--- config.mk ---
export PLATFORM = ihp-sg13g2
export DESIGN_NAME = slide_data_sched
export DESIGN_NICKNAME = d
export VERILOG_FILES = /design/src/rtl/slide_pkg.sv /design/src/rtl/slide_addr_gen.sv /design/src/rtl/slide_data_sched.sv
export SDC_FILE = /design/constraint.sdc
export NUM_CORES = 1
export LEC_CHECK = 0
export BUFFER_PORTS_ARGS = -buffer_cell sg13g2_buf_2
export CAP_MARGIN = 20
export CORE_ASPECT_RATIO = 1.1
export CORE_UTILIZATION = 50
export CTS_CLUSTER_DIAMETER = 80
export DETAILED_ROUTE_END_ITERATION = 10
export PLACE_DENSITY = 0.77
export RECOVER_POWER = 100
export SYNTH_ARGS = -nofsm -noshare
export SYNTH_HDL_FRONTEND = slang
export SYNTH_HIERARCHICAL = 1
export SYNTH_SLANG_ARGS = --single-unit
--- constraint.sdc ---
create_clock -name clk -period 1.3 [get_ports clk]
set_input_delay 0.065 -clock clk [delete_from_list [all_inputs] [get_ports clk]]
set_output_delay 0.065 -clock clk [all_outputs]
set_load 0.05 [all_outputs]
--- src/rtl/slide_pkg.sv ---
// Shared constants and state encoding for the Slide_Data scheduler.
//   SLIDE_LEN_FULL : beats per frame on lanes 0..2
//   SLIDE_LEN_LAST : beats per frame on lane 3 (<= SLIDE_LEN_FULL)
//   SLIDE_LANE_OFS : address stride between lane regions in the sample RAM
package slide_pkg;

    localparam int unsigned SLIDE_LANES    = 4;
    localparam int unsigned SLIDE_LEN_FULL = 451;
    localparam int unsigned SLIDE_LEN_LAST = 449;
    localparam int unsigned SLIDE_LANE_OFS = 451;
    localparam int unsigned SLIDE_DATA_W   = 7;
    localparam int unsigned SLIDE_ADDR_W   = 11;
    localparam int unsigned SLIDE_CNT_W    = 9;

    typedef enum logic [1:0] {
        IDLE  = 2'd0,
        RUN   = 2'd1,
        DRAIN = 2'd2,
        DONE  = 2'd3
    } slide_state_e;

endpackage

--- src/rtl/slide_addr_gen.sv ---
// Beat counter plus per-lane offset adders for the shared sample RAM.
//   clk, rst      : clock, synchronous active-high reset
//   clr           : clear the beat counter (addresses hold)
//   en            : issue one beat: register lane addresses, advance counter
//   cnt           : index of the next beat to issue
//   rd_addr_0..3  : registered per-lane RAM addresses (lane*OFS + beat)
module slide_addr_gen
    import slide_pkg::*;
(
    input  logic                    clk,
    input  logic                    rst,
    input  logic                    clr,
    input  logic                    en,
    output logic [SLIDE_CNT_W-1:0]  cnt,
    output logic [SLIDE_ADDR_W-1:0] rd_addr_0,
    output logic [SLIDE_ADDR_W-1:0] rd_addr_1,
    output logic [SLIDE_ADDR_W-1:0] rd_addr_2,
    output logic [SLIDE_ADDR_W-1:0] rd_addr_3
);

    localparam logic [SLIDE_ADDR_W-1:0] OFS_1 = SLIDE_ADDR_W'(SLIDE_LANE_OFS);
    localparam logic [SLIDE_ADDR_W-1:0] OFS_2 = SLIDE_ADDR_W'(2 * SLIDE_LANE_OFS);
    localparam logic [SLIDE_ADDR_W-1:0] OFS_3 = SLIDE_ADDR_W'(3 * SLIDE_LANE_OFS);

    logic [SLIDE_ADDR_W-1:0] base;
    assign base = SLIDE_ADDR_W'(cnt);

    // Counter and address registers; clear has priority over issue
    always_ff @(posedge clk) begin
        if (rst) begin
            cnt       <= '0;
            rd_addr_0 <= '0;
            rd_addr_1 <= '0;
            rd_addr_2 <= '0;
            rd_addr_3 <= '0;
        end else if (clr) begin
            cnt <= '0;
        end else if (en) begin
            cnt       <= cnt + SLIDE_CNT_W'(1);
            rd_addr_0 <= base;
            rd_addr_1 <= OFS_1 + base;
            rd_addr_2 <= OFS_2 + base;
            rd_addr_3 <= OFS_3 + base;
        end
    end

endmodule

--- src/rtl/slide_data_sched.sv ---
// Read scheduler for the 4-lane Slide_Data datapath feeding the B1 stage.
//   clk, rst      : clock, synchronous active-high reset
//   start         : begin a frame (honoured only in IDLE)
//   abort         : return to IDLE at the next edge, no done pulse
//   out_ready     : downstream accepts a beat issued this cycle
//   rd_en         : RAM read strobe
//   rd_addr_0..3  : per-lane RAM addresses
//   lane_vld      : per-lane data valid, aligned with RAM data (1 cycle after rd_en)
//   beat_idx      : beat index of the data flagged by lane_vld
//   busy          : high from leaving IDLE until return to IDLE
//   done          : one-cycle pulse after the final lane_vld beat
module slide_data_sched
    import slide_pkg::*;
(
    input  logic                    clk,
    input  logic                    rst,
    input  logic                    start,
    input  logic                    abort,
    input  logic                    out_ready,
    output logic                    rd_en,
    output logic [SLIDE_ADDR_W-1:0] rd_addr_0,
    output logic [SLIDE_ADDR_W-1:0] rd_addr_1,
    output logic [SLIDE_ADDR_W-1:0] rd_addr_2,
    output logic [SLIDE_ADDR_W-1:0] rd_addr_3,
    output logic [SLIDE_LANES-1:0]  lane_vld,
    output logic [SLIDE_CNT_W-1:0]  beat_idx,
    output logic                    busy,
    output logic                    done
);

    slide_state_e           state;
    logic [SLIDE_CNT_W-1:0] cnt;
    logic                   issue;
    logic                   last_beat;
    logic                   cnt_clr;

    assign issue     = (state == RUN) && out_ready && !abort;
    assign last_beat = issue && (cnt == SLIDE_CNT_W'(SLIDE_LEN_FULL - 1));
    assign cnt_clr   = abort || ((state == IDLE) && start);

    slide_addr_gen u_addr_gen (
        .clk       (clk),
        .rst       (rst),
        .clr       (cnt_clr),
        .en        (issue),
        .cnt       (cnt),
        .rd_addr_0 (rd_addr_0),
        .rd_addr_1 (rd_addr_1),
        .rd_addr_2 (rd_addr_2),
        .rd_addr_3 (rd_addr_3)
    );

    // FSM, read strobe and one-cycle valid pipeline.
    // Lane 0 has zero offset, so rd_addr_0 is the beat index of the read in flight.
    always_ff @(posedge clk) begin
        if (rst) begin
            state    <= IDLE;
            rd_en    <= 1'b0;
            lane_vld <= '0;
            beat_idx <= '0;
            busy     <= 1'b0;
            done     <= 1'b0;
        end else begin
            rd_en <= issue;
            done  <= 1'b0;

            // Abort discards the beat still in flight
            if (abort) begin
                lane_vld <= '0;
            end else begin
                lane_vld <= {rd_en && (rd_addr_0 < SLIDE_ADDR_W'(SLIDE_LEN_LAST)),
                             {(SLIDE_LANES - 1){rd_en}}};
            end
            if (rd_en && !abort) begin
                beat_idx <= SLIDE_CNT_W'(rd_addr_0);
            end

            case (state)
                IDLE: begin
                    if (start && !abort) begin
                        state <= RUN;
                        busy  <= 1'b1;
                    end
                end
                RUN: begin
                    if (abort) begin
                        state <= IDLE;
                        busy  <= 1'b0;
                    end else if (last_beat) begin
                        state <= DRAIN;
                    end
                end
                DRAIN: begin
                    if (abort) begin
                        state <= IDLE;
                        busy  <= 1'b0;
                    end else begin
                        state <= DONE;
                    end
                end
                DONE: begin
                    state <= IDLE;
                    busy  <= 1'b0;
                    done  <= !abort;
                end
                default: begin
                    state <= IDLE;
                    busy  <= 1'b0;
                end
            endcase
        end
    end

endmodule
==> results of run 1 <==
==> kinds of logic after synthesis <==
group	count (synthesis)	synth area share (%)
other	3	0.376
multiplexers	1	0.313
flip-flops	64	54.1
buffers and inverters	38	6.85
XOR/XNOR	19	4.76
AO/OA/AOI/OAI	70	11.2
AND/OR/NAND/NOR	151	22.4
==> flip-flops by register name, indices dropped and copies added, names as in the netlist <==
signal                flops
u_addr_gen/rd_addr_2     11
u_addr_gen/rd_addr_3     11
beat_idx                  9
u_addr_gen/cnt            9
u_addr_gen/rd_addr_1      9
u_addr_gen/rd_addr_0      8
lane_vld                  2
state                     2
busy                      1
done                      1
rd_en                     1
==> cell type report <==
| cell class | instances | area [µm²] | area share [%] |
|---|---|---|---|
| clock buffer | 17 | 392 | 5.48 |
| sequential | 64 | 3140 | 43.8 |
| inverter | 7 | 38.1 | 0.532 |
| tie | 67 | 486 | 6.79 |
| multi-input combinational | 241 | 2250 | 31.5 |
| timing repair buffer | 106 | 853 | 11.9 |
==> worst max-delay path, delay by kind of cell (launching register included) <==
| family | cells | cell delay [ps] |
|---|---|---|
| AOI/OAI and AO/OA | 2 | 160 |
| buffers and inverters | 3 | 320 |
| DFF | 1 | 230 |
| and+or+nand+nor | 2 | 360 |
==> path summary, 6_finish.rpt <==
kind                           startpoint  slack [ps]  cells after the start                       to
setup / recovery                 state[1]         110                      7  u_addr_gen/rd_addr_1[5]
hold / removal                  out_ready          30                      4                 state[1]
setup reg to reg                 state[1]         110                      7  u_addr_gen/rd_addr_1[5]
hold reg to reg   u_addr_gen/rd_addr_1[6]         290                      2  u_addr_gen/rd_addr_1[6]
==> per-stage QoR <==
stage / std cells / hold WS (ps) / worst slack [ps] / power (W) / area [µm²]
after floorplan: 410 / 118 / 78.3 / 0.00280 / 6270
after global placement: 482 / 260 / 165 / 0.00283 / 6820
after detailed placement: 482 / 272 / 110 / 0.00283 / 6820
after CTS: 502 / 11.1 / 96.0 / 0.00430 / 7260
after global routing: 502 / 17.1 / 3.27 / 0.00440 / 7160
final: 502 / 26.9 / 105 / 0.00427 / 7160
==> metal layers <==
metal   part of all wire (%)  up-vias
Metal2                    55     1194
Metal4                   2.0        0
Metal3                    43       49
Metal1                     -     1459
Metal5                     0        -
==> cells in the final DEF, fill, tap and decap left out, types with 4 or more instances in the layout <==
cell,netlist,final
sg13g2_o21ai_1,28,28
sg13g2_xnor2_1,16,16
sg13g2_nand2b_1,4,4
sg13g2_buf_2,4,4
sg13g2_inv_1,7,7
sg13g2_buf_1,20,96
sg13g2_nand2_1,54,54
sg13g2_tiehi,2,64
sg13g2_nand3_1,15,15
sg13g2_nand4_1,7,7
sg13g2_nor2b_1,10,9
sg13g2_nor3_1,12,11
sg13g2_buf_8,5,19
sg13g2_nor2_1,30,30
sg13g2_nor4_1,4,4
sg13g2_dfrbpq_1,64,64
sg13g2_a21oi_1,38,38
==> report_power, final <==
| part | switching [W] | internal, W |
|---|---|---|
| clock | 0.000528 | 0.000925 |
| sequential | 0.00000540 | 0.00268 |
| combinational | 0.0000939 | 0.0000331 |
| total | 0.000627 | 0.00364 |
==> timing repair <==
item	in CTS	in global routing
endpoints found under the setup margin	0	4
resized for setup	0	1
hold buffers	3	0
hold endpoints to repair	5	0
setup buffers	0	0
==> flow_summary.ini, run 1 <==
[outcome]
run_status = finished, violations left
violated_checks = max-fanout violations

[timing]
finalCriticalPeriod_ps = 1190
final-setup-viol-count = 0
skew_ps = 6.44
worst_slew_pin_slew_ps = 277
setup_tns_ps = 0
fanout_violations = 1
max-slew-margin-rel_pct = 89.0
achievable_frequency_mhz = 837
unrepaired_setup_endpoints_after_global_routing = false
report.final.slew_viol_count = 0
min_period_over_period_pct = 91.9
hold_viol = 0

[critical_path]
worstPathArrival_ps = 1400
critical_path_peak_fanout = 8
crit_required_ps = 1500
crit_path_end_kind = flop
cp-start-kind = flop
cpMaxStageDelayCell = sg13g2_dfrbpq_1
cp_slowest_stage_delay_ps = 230
crit_chain = nor3_2 -> nor2b_2 -> buf_8 -> buf_8 -> buf_1 -> o21ai_1 -> a21oi_1
timing_worst_setup_path_type = flop to flop
top_cell_by_count_worst_path = sg13g2_buf_8

[route]
wl_metal2_um = 6160
first_pass_iters = 4
wl_um = 11200
drtIter0Drc = 163
wl_metal3_um = 4780
detail_route.drc_violations = 0
routed_wire_length_per_instance_um = 22.2
post_drt_via_cell_ratio = 5.38
metal4WireLength_um = 221
ant_nets_after_route = 0
via_count = 2702

[grt]
number_of_global_route_vias_before_repair = 2823
grt.metal3_usage_pct = 11.7
metal2_usage_pct = 21.1
first_pass_grt_wire_length_um = 17900
grt_start_max_net_pins = 17
globalRouteTotalUtil_pct = 7.88
grt_busiest_layer = Metal2
grt_antenna_before_repair = 0
globalRouteOverflowTotal = 0
metal4_usage_pct = 0.0699

[layout]
insertedDiodeCount = 0
areaGrowthSynthToFinish_pct = 23.5
layout.core_utilization_pct = 63.9
nets = 509
nFillCells = 624
drive_above_1_share_pct = 5.98

[synthesis]
post-synth-top-count-cell = sg13g2_dfrbpq_1
synth.cells.most_frequent = sg13g2_dfrbpq_1, sg13g2_nand2_1, sg13g2_a21oi_1
yosysWarningCount = 4
netlist.top_cell.by_area = sg13g2_dfrbpq_1
synth.avg_cell_area_um2 = 16.8
synth_sequential_area_ratio_pct = 54.1
netlist_instances = 346
post_synth_instance_area_um2 = 5800
yosys_most_used_dff = sg13g2_dfrbpq_1
synth_cell_types = 32
ys_seq_elements = 64
yosysTopAreaCellShare_pct = 54.1
post_synth_main_area_contributors = sg13g2_dfrbpq_1, sg13g2_nand2_1, sg13g2_a21oi_1

[floorplanning]
ioPinCount = 65
design.die.area_um2 = 20400
floorplan.initialDensity_pct = 51.7
chipHeight_um = 148
std_cell_rows = 29
die_w_um = 138
coreArea_um2 = 11200
tapCellCount = 0

[clocking]
clk_transition_reported_paths_ps = 30
clock_latency_ps = 330
clk_path_buf_depth = 2
cts_max_level = 4
ctsRootBufferMaster = sg13g2_buf_4
tritoncts_num_sinks = 64
cts-buffers-inserted = 17
clock_tree_from_tritoncts = done

[placed_design]
routabilityCongestion = 0.521
dp.final_hpwl_um = 8880
buffer_ports.inserted = 61

[power]
pwr_density_cell_nw_per_um2 = 596
irDropWorstVdd_v = 0.00984
power_leakage_nw = 279

[flow_run]
drv.max_cap_violation_count = 0

[hold_path]
hp-class = input port to flop
(Power assumes the default switching activity.)
==> run 2, diff against run 1 <==
--- a/config.mk
+++ b/config.mk
@@ -5,13 +5,14 @@
 export SDC_FILE = /design/constraint.sdc
 export NUM_CORES = 1
 export LEC_CHECK = 0
+export ABC_AREA = 1
 export BUFFER_PORTS_ARGS = -buffer_cell sg13g2_buf_2
 export CAP_MARGIN = 20
-export CORE_ASPECT_RATIO = 1.1
+export CORE_ASPECT_RATIO = 0.6
 export CORE_UTILIZATION = 50
 export CTS_CLUSTER_DIAMETER = 80
 export DETAILED_ROUTE_END_ITERATION = 10
-export PLACE_DENSITY = 0.77
+export PLACE_DENSITY = 0.78
 export RECOVER_POWER = 100
 export SYNTH_ARGS = -nofsm -noshare
 export SYNTH_HDL_FRONTEND = slang
==> flow_summary.ini, run 2 <==
[outcome]
run_status = finished, violations left
violated_checks = max-fanout violations

[critical_path]
timing_worst_setup_path_type = flop to flop
cpMaxStageDelayCell = sg13g2_dlygate4sd3_1
worstPathArrival_ps = 1420
timing.critical_path.max_delay_family = buffers and inverters
crit_chain = nor2_1 -> o21ai_1 -> nand2_1 -> nand2_1 -> a21oi_1 -> dlygate4sd3_1
cp_slowest_stage_delay_ps = 380
top_cell_by_count_worst_path = sg13g2_nand2_1
critical_path_peak_fanout = 4
crit_path_end_kind = flop
cp-start-kind = flop
crit_required_ps = 1510
critPathBufInv = 1

[flow_run]
drv.max_cap_violation_count = 0

[timing]
skew_ps = 3.01
report.final.slew_viol_count = 0
max-slew-margin-rel_pct = 90.0
final-setup-viol-count = 0
post-route-worst-setup-slack_ps = 89.6
hold_viol = 0
achievable_frequency_mhz = 826
min_period_over_period_pct = 93.1
unrepaired_setup_endpoints_after_global_routing = false
finalCriticalPeriod_ps = 1210
setup_tns_ps = 0
worst_slew_pin_slew_ps = 251
fanout_violations = 1

[synthesis]
post-synth-top-count-cell = sg13g2_dfrbpq_1
synth.cells.most_frequent = sg13g2_dfrbpq_1, sg13g2_a21oi_1, sg13g2_o21ai_1
synth.avg_cell_area_um2 = 16.0
ys_seq_elements = 64
yosys_most_used_dff = sg13g2_dfrbpq_1
synth_cell_types = 30
post_synth_instance_area_um2 = 5520
yosysTopAreaCellShare_pct = 56.8
netlist.top_cell.by_area = sg13g2_dfrbpq_1
synth_sequential_area_ratio_pct = 56.8
yosysWarningCount = 4
netlist_instances = 344
post_synth_main_area_contributors = sg13g2_dfrbpq_1, sg13g2_a21oi_1, sg13g2_o21ai_1

[clocking]
clock_tree_from_tritoncts = done
ctsRootBufferMaster = sg13g2_buf_4
clk_path_buf_depth = 2
clk_transition_reported_paths_ps = 30
cts_max_level = 4
tritoncts_num_sinks = 64
clock_latency_ps = 330
cts-buffers-inserted = 17

[hold_path]
hp-class = input port to flop

[grt]
grt_busiest_layer = Metal2
number_of_global_route_vias_before_repair = 2789
grt_antenna_before_repair = 0
first_pass_grt_wire_length_um = 17700
metal4_usage_pct = 0
metal2_usage_pct = 17.9
globalRouteTotalUtil_pct = 7.85
grt_start_max_net_pins = 17
grt.metal3_usage_pct = 13.8
globalRouteOverflowTotal = 0

[floorplanning]
ioPinCount = 65
chipHeight_um = 116
tapCellCount = 0
floorplan.initialDensity_pct = 51.5
coreArea_um2 = 10700
die_w_um = 171
design.die.area_um2 = 19800
std_cell_rows = 21

[layout]
insertedDiodeCount = 0
nFillCells = 579
reg_top3 = u_addr_gen/rd_addr_2 (11), u_addr_gen/rd_addr_3 (11)
areaGrowthSynthToFinish_pct = 26.8
nets = 512
mostFrequentLayoutCells = sg13g2_buf_1, sg13g2_dfrbpq_1, sg13g2_tiehi
drive_above_1_share_pct = 8.32
sequential_cell_area_in_the_final_layout_um2 = 3140
area_of_combinational_cells_with_multiple_inputs_um2 = 1960
layout.cells.most_common = sg13g2_buf_1

[power]
power_leakage_nw = 261
irDropWorstVdd_v = 0.0110
pwr_density_cell_nw_per_um2 = 624

[placed_design]
dp.final_hpwl_um = 8790
routabilityCongestion = 0.490
pre_cts_ws_ps = 76.4
buffer_ports.inserted = 61

[route]
wl_um = 11000
detail_route.drc_violations = 0
via_count = 2649
post_drt_via_cell_ratio = 5.25
routed_wire_length_per_instance_um = 21.9
first_pass_iters = 4
ant_nets_after_route = 0
drtIter0Drc = 170
==> run 2: kinds of logic after synthesis <==
logic type             after synthesis  synth area share, %
other                                3                0.395
AO/OA/AOI/OAI                       98                 16.4
flip-flops                          64                 56.8
AND/OR/NAND/NOR                    112                 17.1
XOR/XNOR                             8                 2.11
buffers and inverters               59                 7.07
==> run 2: metrics by stage <==
step | hold WS (ps) | cell area (µm²) | cells | total power, W | utilization (%)
floorplan | 118 | 5980 | 408 | 0.00288 | -
global placement | 265 | 6600 | 479 | 0.00293 | 61.6
detailed placement | 265 | 6600 | 479 | 0.00293 | 61.6
CTS | 98.7 | 7070 | 501 | 0.00439 | 66.1
global route | 119 | 7000 | 505 | 0.00449 | 65.3
finish | 109 | 7000 | 505 | 0.00437 | 65.3
==> run 2: power breakdown <==
group,switching (W),internal (W)
registers,0.0000132,0.00270
clock network,0.000530,0.000924
logic,0.000147,0.0000484
total,0.000691,0.00368
==> run 2: path summary, 6_finish.rpt <==
kind / startpoint / slack, ps / endpoint / cells past startpoint
worst max register to register: state[1] / 90 / busy / 6
worst min-delay path: start / 110 / state[1] / 4
worst min register to register: beat_idx[2] / 290 / beat_idx[2] / 2
worst max-delay path: state[1] / 90 / busy / 6
==> run 2: repair_timing <==
action / in CTS / in global routing
gates resized for setup: 0 / 5
endpoints found under the hold margin: 3 / 0
hold buffers: 5 / 0
setup endpoints to repair: 0 / 18
setup buffers: 0 / 4
==> run 2: final cells by class <==
class | instances | area share [%]
clock buffer | 17 | 5.60
inverter | 41 | 3.35
multi-input combinational | 218 | 28.1
sequential | 64 | 44.8
tie | 67 | 6.95
timing repair buffer | 98 | 11.2
==> run 2: worst min-delay path, cell delays in order <==
cell	delay, ps
sg13g2_buf_2	70
sg13g2_inv_1	40
sg13g2_o21ai_1	120
sg13g2_and3_1	110
==> run 2: per-layer routing <==
layer   vias up  wire [µm]  part of all wire, %
Metal1     1431          -                    -
Metal2     1187       5460                   49
Metal3       31       5440                   49
Metal4        0        152                  1.4
Metal5        -          0                    0
==> run 3, diff against run 2 <==
--- a/config.mk
+++ b/config.mk
@@ -12,9 +12,9 @@
 export CORE_UTILIZATION = 50
 export CTS_CLUSTER_DIAMETER = 80
 export DETAILED_ROUTE_END_ITERATION = 10
-export PLACE_DENSITY = 0.78
+export PLACE_DENSITY_LB_ADDON = 0.15
 export RECOVER_POWER = 100
+export SETUP_SLACK_MARGIN = 0.2
 export SYNTH_ARGS = -nofsm -noshare
 export SYNTH_HDL_FRONTEND = slang
-export SYNTH_HIERARCHICAL = 1
 export SYNTH_SLANG_ARGS = --single-unit
==> flow_summary.ini, run 3 <==
[timing]
worst_hold_slack_ps = 283
setup_tns_ps = 0
min_period_over_period_pct = 88.7
fanout_violations = 1
finalCriticalPeriod_ps = 1150
post-route-worst-setup-slack_ps = 147
achievable_frequency_mhz = 867
skew_ps = 4.26
worst_slew_pin_slew_ps = 248
max-slew-margin-rel_pct = 90.1
report.final.slew_viol_count = 0
hold_viol = 0
unrepaired_setup_endpoints_after_global_routing = true
final-setup-viol-count = 0

[clocking]
clk_path_buf_depth = 2
tritoncts_num_sinks = 64
cts-buffers-inserted = 17
clock_tree_from_tritoncts = done
ctsRootBufferMaster = sg13g2_buf_4
clk_transition_reported_paths_ps = 30
cts_max_level = 4
clock_latency_ps = 330

[layout]
mostFrequentLayoutCells = sg13g2_buf_1, sg13g2_tiehi, sg13g2_dfrbpq_1
layoutNonFillerInstCount = 501
layout.core_utilization_pct = 65.6
insertedDiodeCount = 0
nets = 508
reg_top3 = u_addr_gen.rd_addr_2 (11), u_addr_gen.rd_addr_3 (11)
areaGrowthSynthToFinish_pct = 27.3
drive_above_1_share_pct = 10.8
layout.cells.most_common = sg13g2_buf_1

[critical_path]
crit_path_end_kind = flop
crit_required_ps = 1490
cp_slowest_stage_delay_ps = 190
cpMaxStageDelayCell = sg13g2_dfrbpq_2
crit_chain = inv_1 -> nand3_1 -> nor2_2 -> buf_1 -> buf_1 -> buf_16 -> nand4_1 -> a21oi_1
critical_path_peak_fanout = 4
top_cell_by_count_worst_path = sg13g2_buf_1
timing_worst_setup_path_type = flop to flop
cp-start-kind = flop
worstPathArrival_ps = 1340

[synthesis]
post-synth-top-count-cell = sg13g2_dfrbpq_1
synth_cell_types = 29
post_synth_instance_area_um2 = 5540
netlist_instances = 336
yosys_most_used_dff = sg13g2_dfrbpq_1
synth_sequential_area_ratio_pct = 56.6
yosysTopAreaCellShare_pct = 56.6
netlist.top_cell.by_area = sg13g2_dfrbpq_1
post_synth_main_area_contributors = sg13g2_dfrbpq_1, sg13g2_a21oi_1, sg13g2_o21ai_1
synth.cells.most_frequent = sg13g2_dfrbpq_1, sg13g2_a21oi_1, sg13g2_nand2_1
yosysWarningCount = 1
ys_seq_elements = 64
synth.avg_cell_area_um2 = 16.5

[grt]
grt_start_max_net_pins = 17
grt_antenna_before_repair = 0
globalRouteTotalUtil_pct = 7.38
globalRouteOverflowTotal = 0
number_of_global_route_vias_before_repair = 2670
first_pass_grt_wire_length_um = 16700

[floorplanning]
tapCellCount = 0
design.die.area_um2 = 19900
chipHeight_um = 117
std_cell_rows = 21
die_w_um = 171
coreArea_um2 = 10700
ioPinCount = 65
floorplan.initialDensity_pct = 51.5

[placed_design]
dp.final_hpwl_um = 8220
routabilityCongestion = 0.485
pre_cts_ws_ps = 150
placedCellCount = 469
buffer_ports.inserted = 61

[outcome]
run_status = finished, violations left
violated_checks = max-fanout violations

[route]
wl_um = 10700
via_count = 2601
routed_wire_length_per_instance_um = 21.3
wl_metal3_um = 5090
metal4WireLength_um = 181
ant_nets_after_route = 0
wl_metal2_um = 5420
drtIter0Drc = 164
post_drt_via_cell_ratio = 5.19
detail_route.drc_violations = 0
highest-signal-layer = Metal4
first_pass_iters = 4

[power]
irDropWorstVdd_v = 0.00709
pwr_density_cell_nw_per_um2 = 634
power_leakage_nw = 261

[hold_path]
hp-class = flop to flop

[flow_run]
drv.max_cap_violation_count = 0
[run 3: cell count changes in the layout (fill, tap and decap cells not counted), sizes merged, moves of 2 or more]
cell / delta
nand2: +7
nor2b: -4
buf: +8
o21ai: -8
nor3: -3
nor4: +2
inv: -8
nand4: +4
xnor2: -2
a21oi: +4
nand3: -2
[run 3: repair_timing]
item | in CTS | in global routing
hold buffers | 4 | 0
setup buffers | 2 | 9
hold endpoints to repair | 9 | 0
endpoints found under the setup margin | 29 | 45
pin swaps | 1 | 10
resized for setup | 1 | 24
[run 3: worst paths after layout]
path / end / start / depth (start not counted) / slack, ps
max: u_addr_gen.rd_addr_1[5] / state[1] / 8 / 150
max reg2reg: u_addr_gen.rd_addr_1[5] / state[1] / 8 / 150
min: beat_idx[0] / beat_idx[0] / 2 / 280
min reg2reg: beat_idx[0] / beat_idx[0] / 2 / 280
[run 3: per-layer routing]
metal | GRT usage [%] | vias up
Metal5 | 0 | -
Metal4 | 0 | 0
Metal3 | 12.9 | 43
Metal2 | 16.9 | 1128
Metal1 | - | 1430
[run 3: per-stage QoR]
| step | power, W | instance area, µm² |
|---|---|---|
| 2_1_floorplan | 0.00297 | 6010 |
| 3_3_place_gp | 0.00303 | 6530 |
| 3_5_place_dp | 0.00304 | 6530 |
| 4_1_cts | 0.00450 | 7010 |
| 5_1_grt | 0.00462 | 7050 |
| 6_report | 0.00447 | 7050 |
[run 3: cell families (layout without fill, tap and decap cells)]
group	Yosys count	after routing	share of synthesized area, %
flip-flops	64	64	56.6
buffers and inverters	55	155	8.10
AND/OR/NAND/NOR	114	114	17.6
AO/OA/AOI/OAI	95	95	15.9
other	2	67	0.262
XOR/XNOR	6	6	1.57
[run 3: worst max-delay path, delay by kind of cell, from the launching register on]
family | cells | cell delay (ps)
simple gates | 3 | 340
buf+inv | 4 | 390
compound gates | 1 | 100
flops | 1 | 190
[run 3: area by class of cell]
| cell class | count | area (µm²) |
|---|---|---|
| flip-flops and latches | 64 | 3140 |
| tie cells | 67 | 486 |
| inverters | 33 | 196 |
| repair buffers | 105 | 875 |
| fillers | 574 | 3700 |
| clock buffers | 17 | 392 |
| multi-input cells | 215 | 1960 |
[run 3: report_power, final]
group	total, W	switching, W	internal (W)
clock	0.00145	0.000525	0.000925
sequential	0.00275	0.0000181	0.00273
combinational	0.000268	0.000201	0.0000669
total	0.00447	0.000744	0.00372
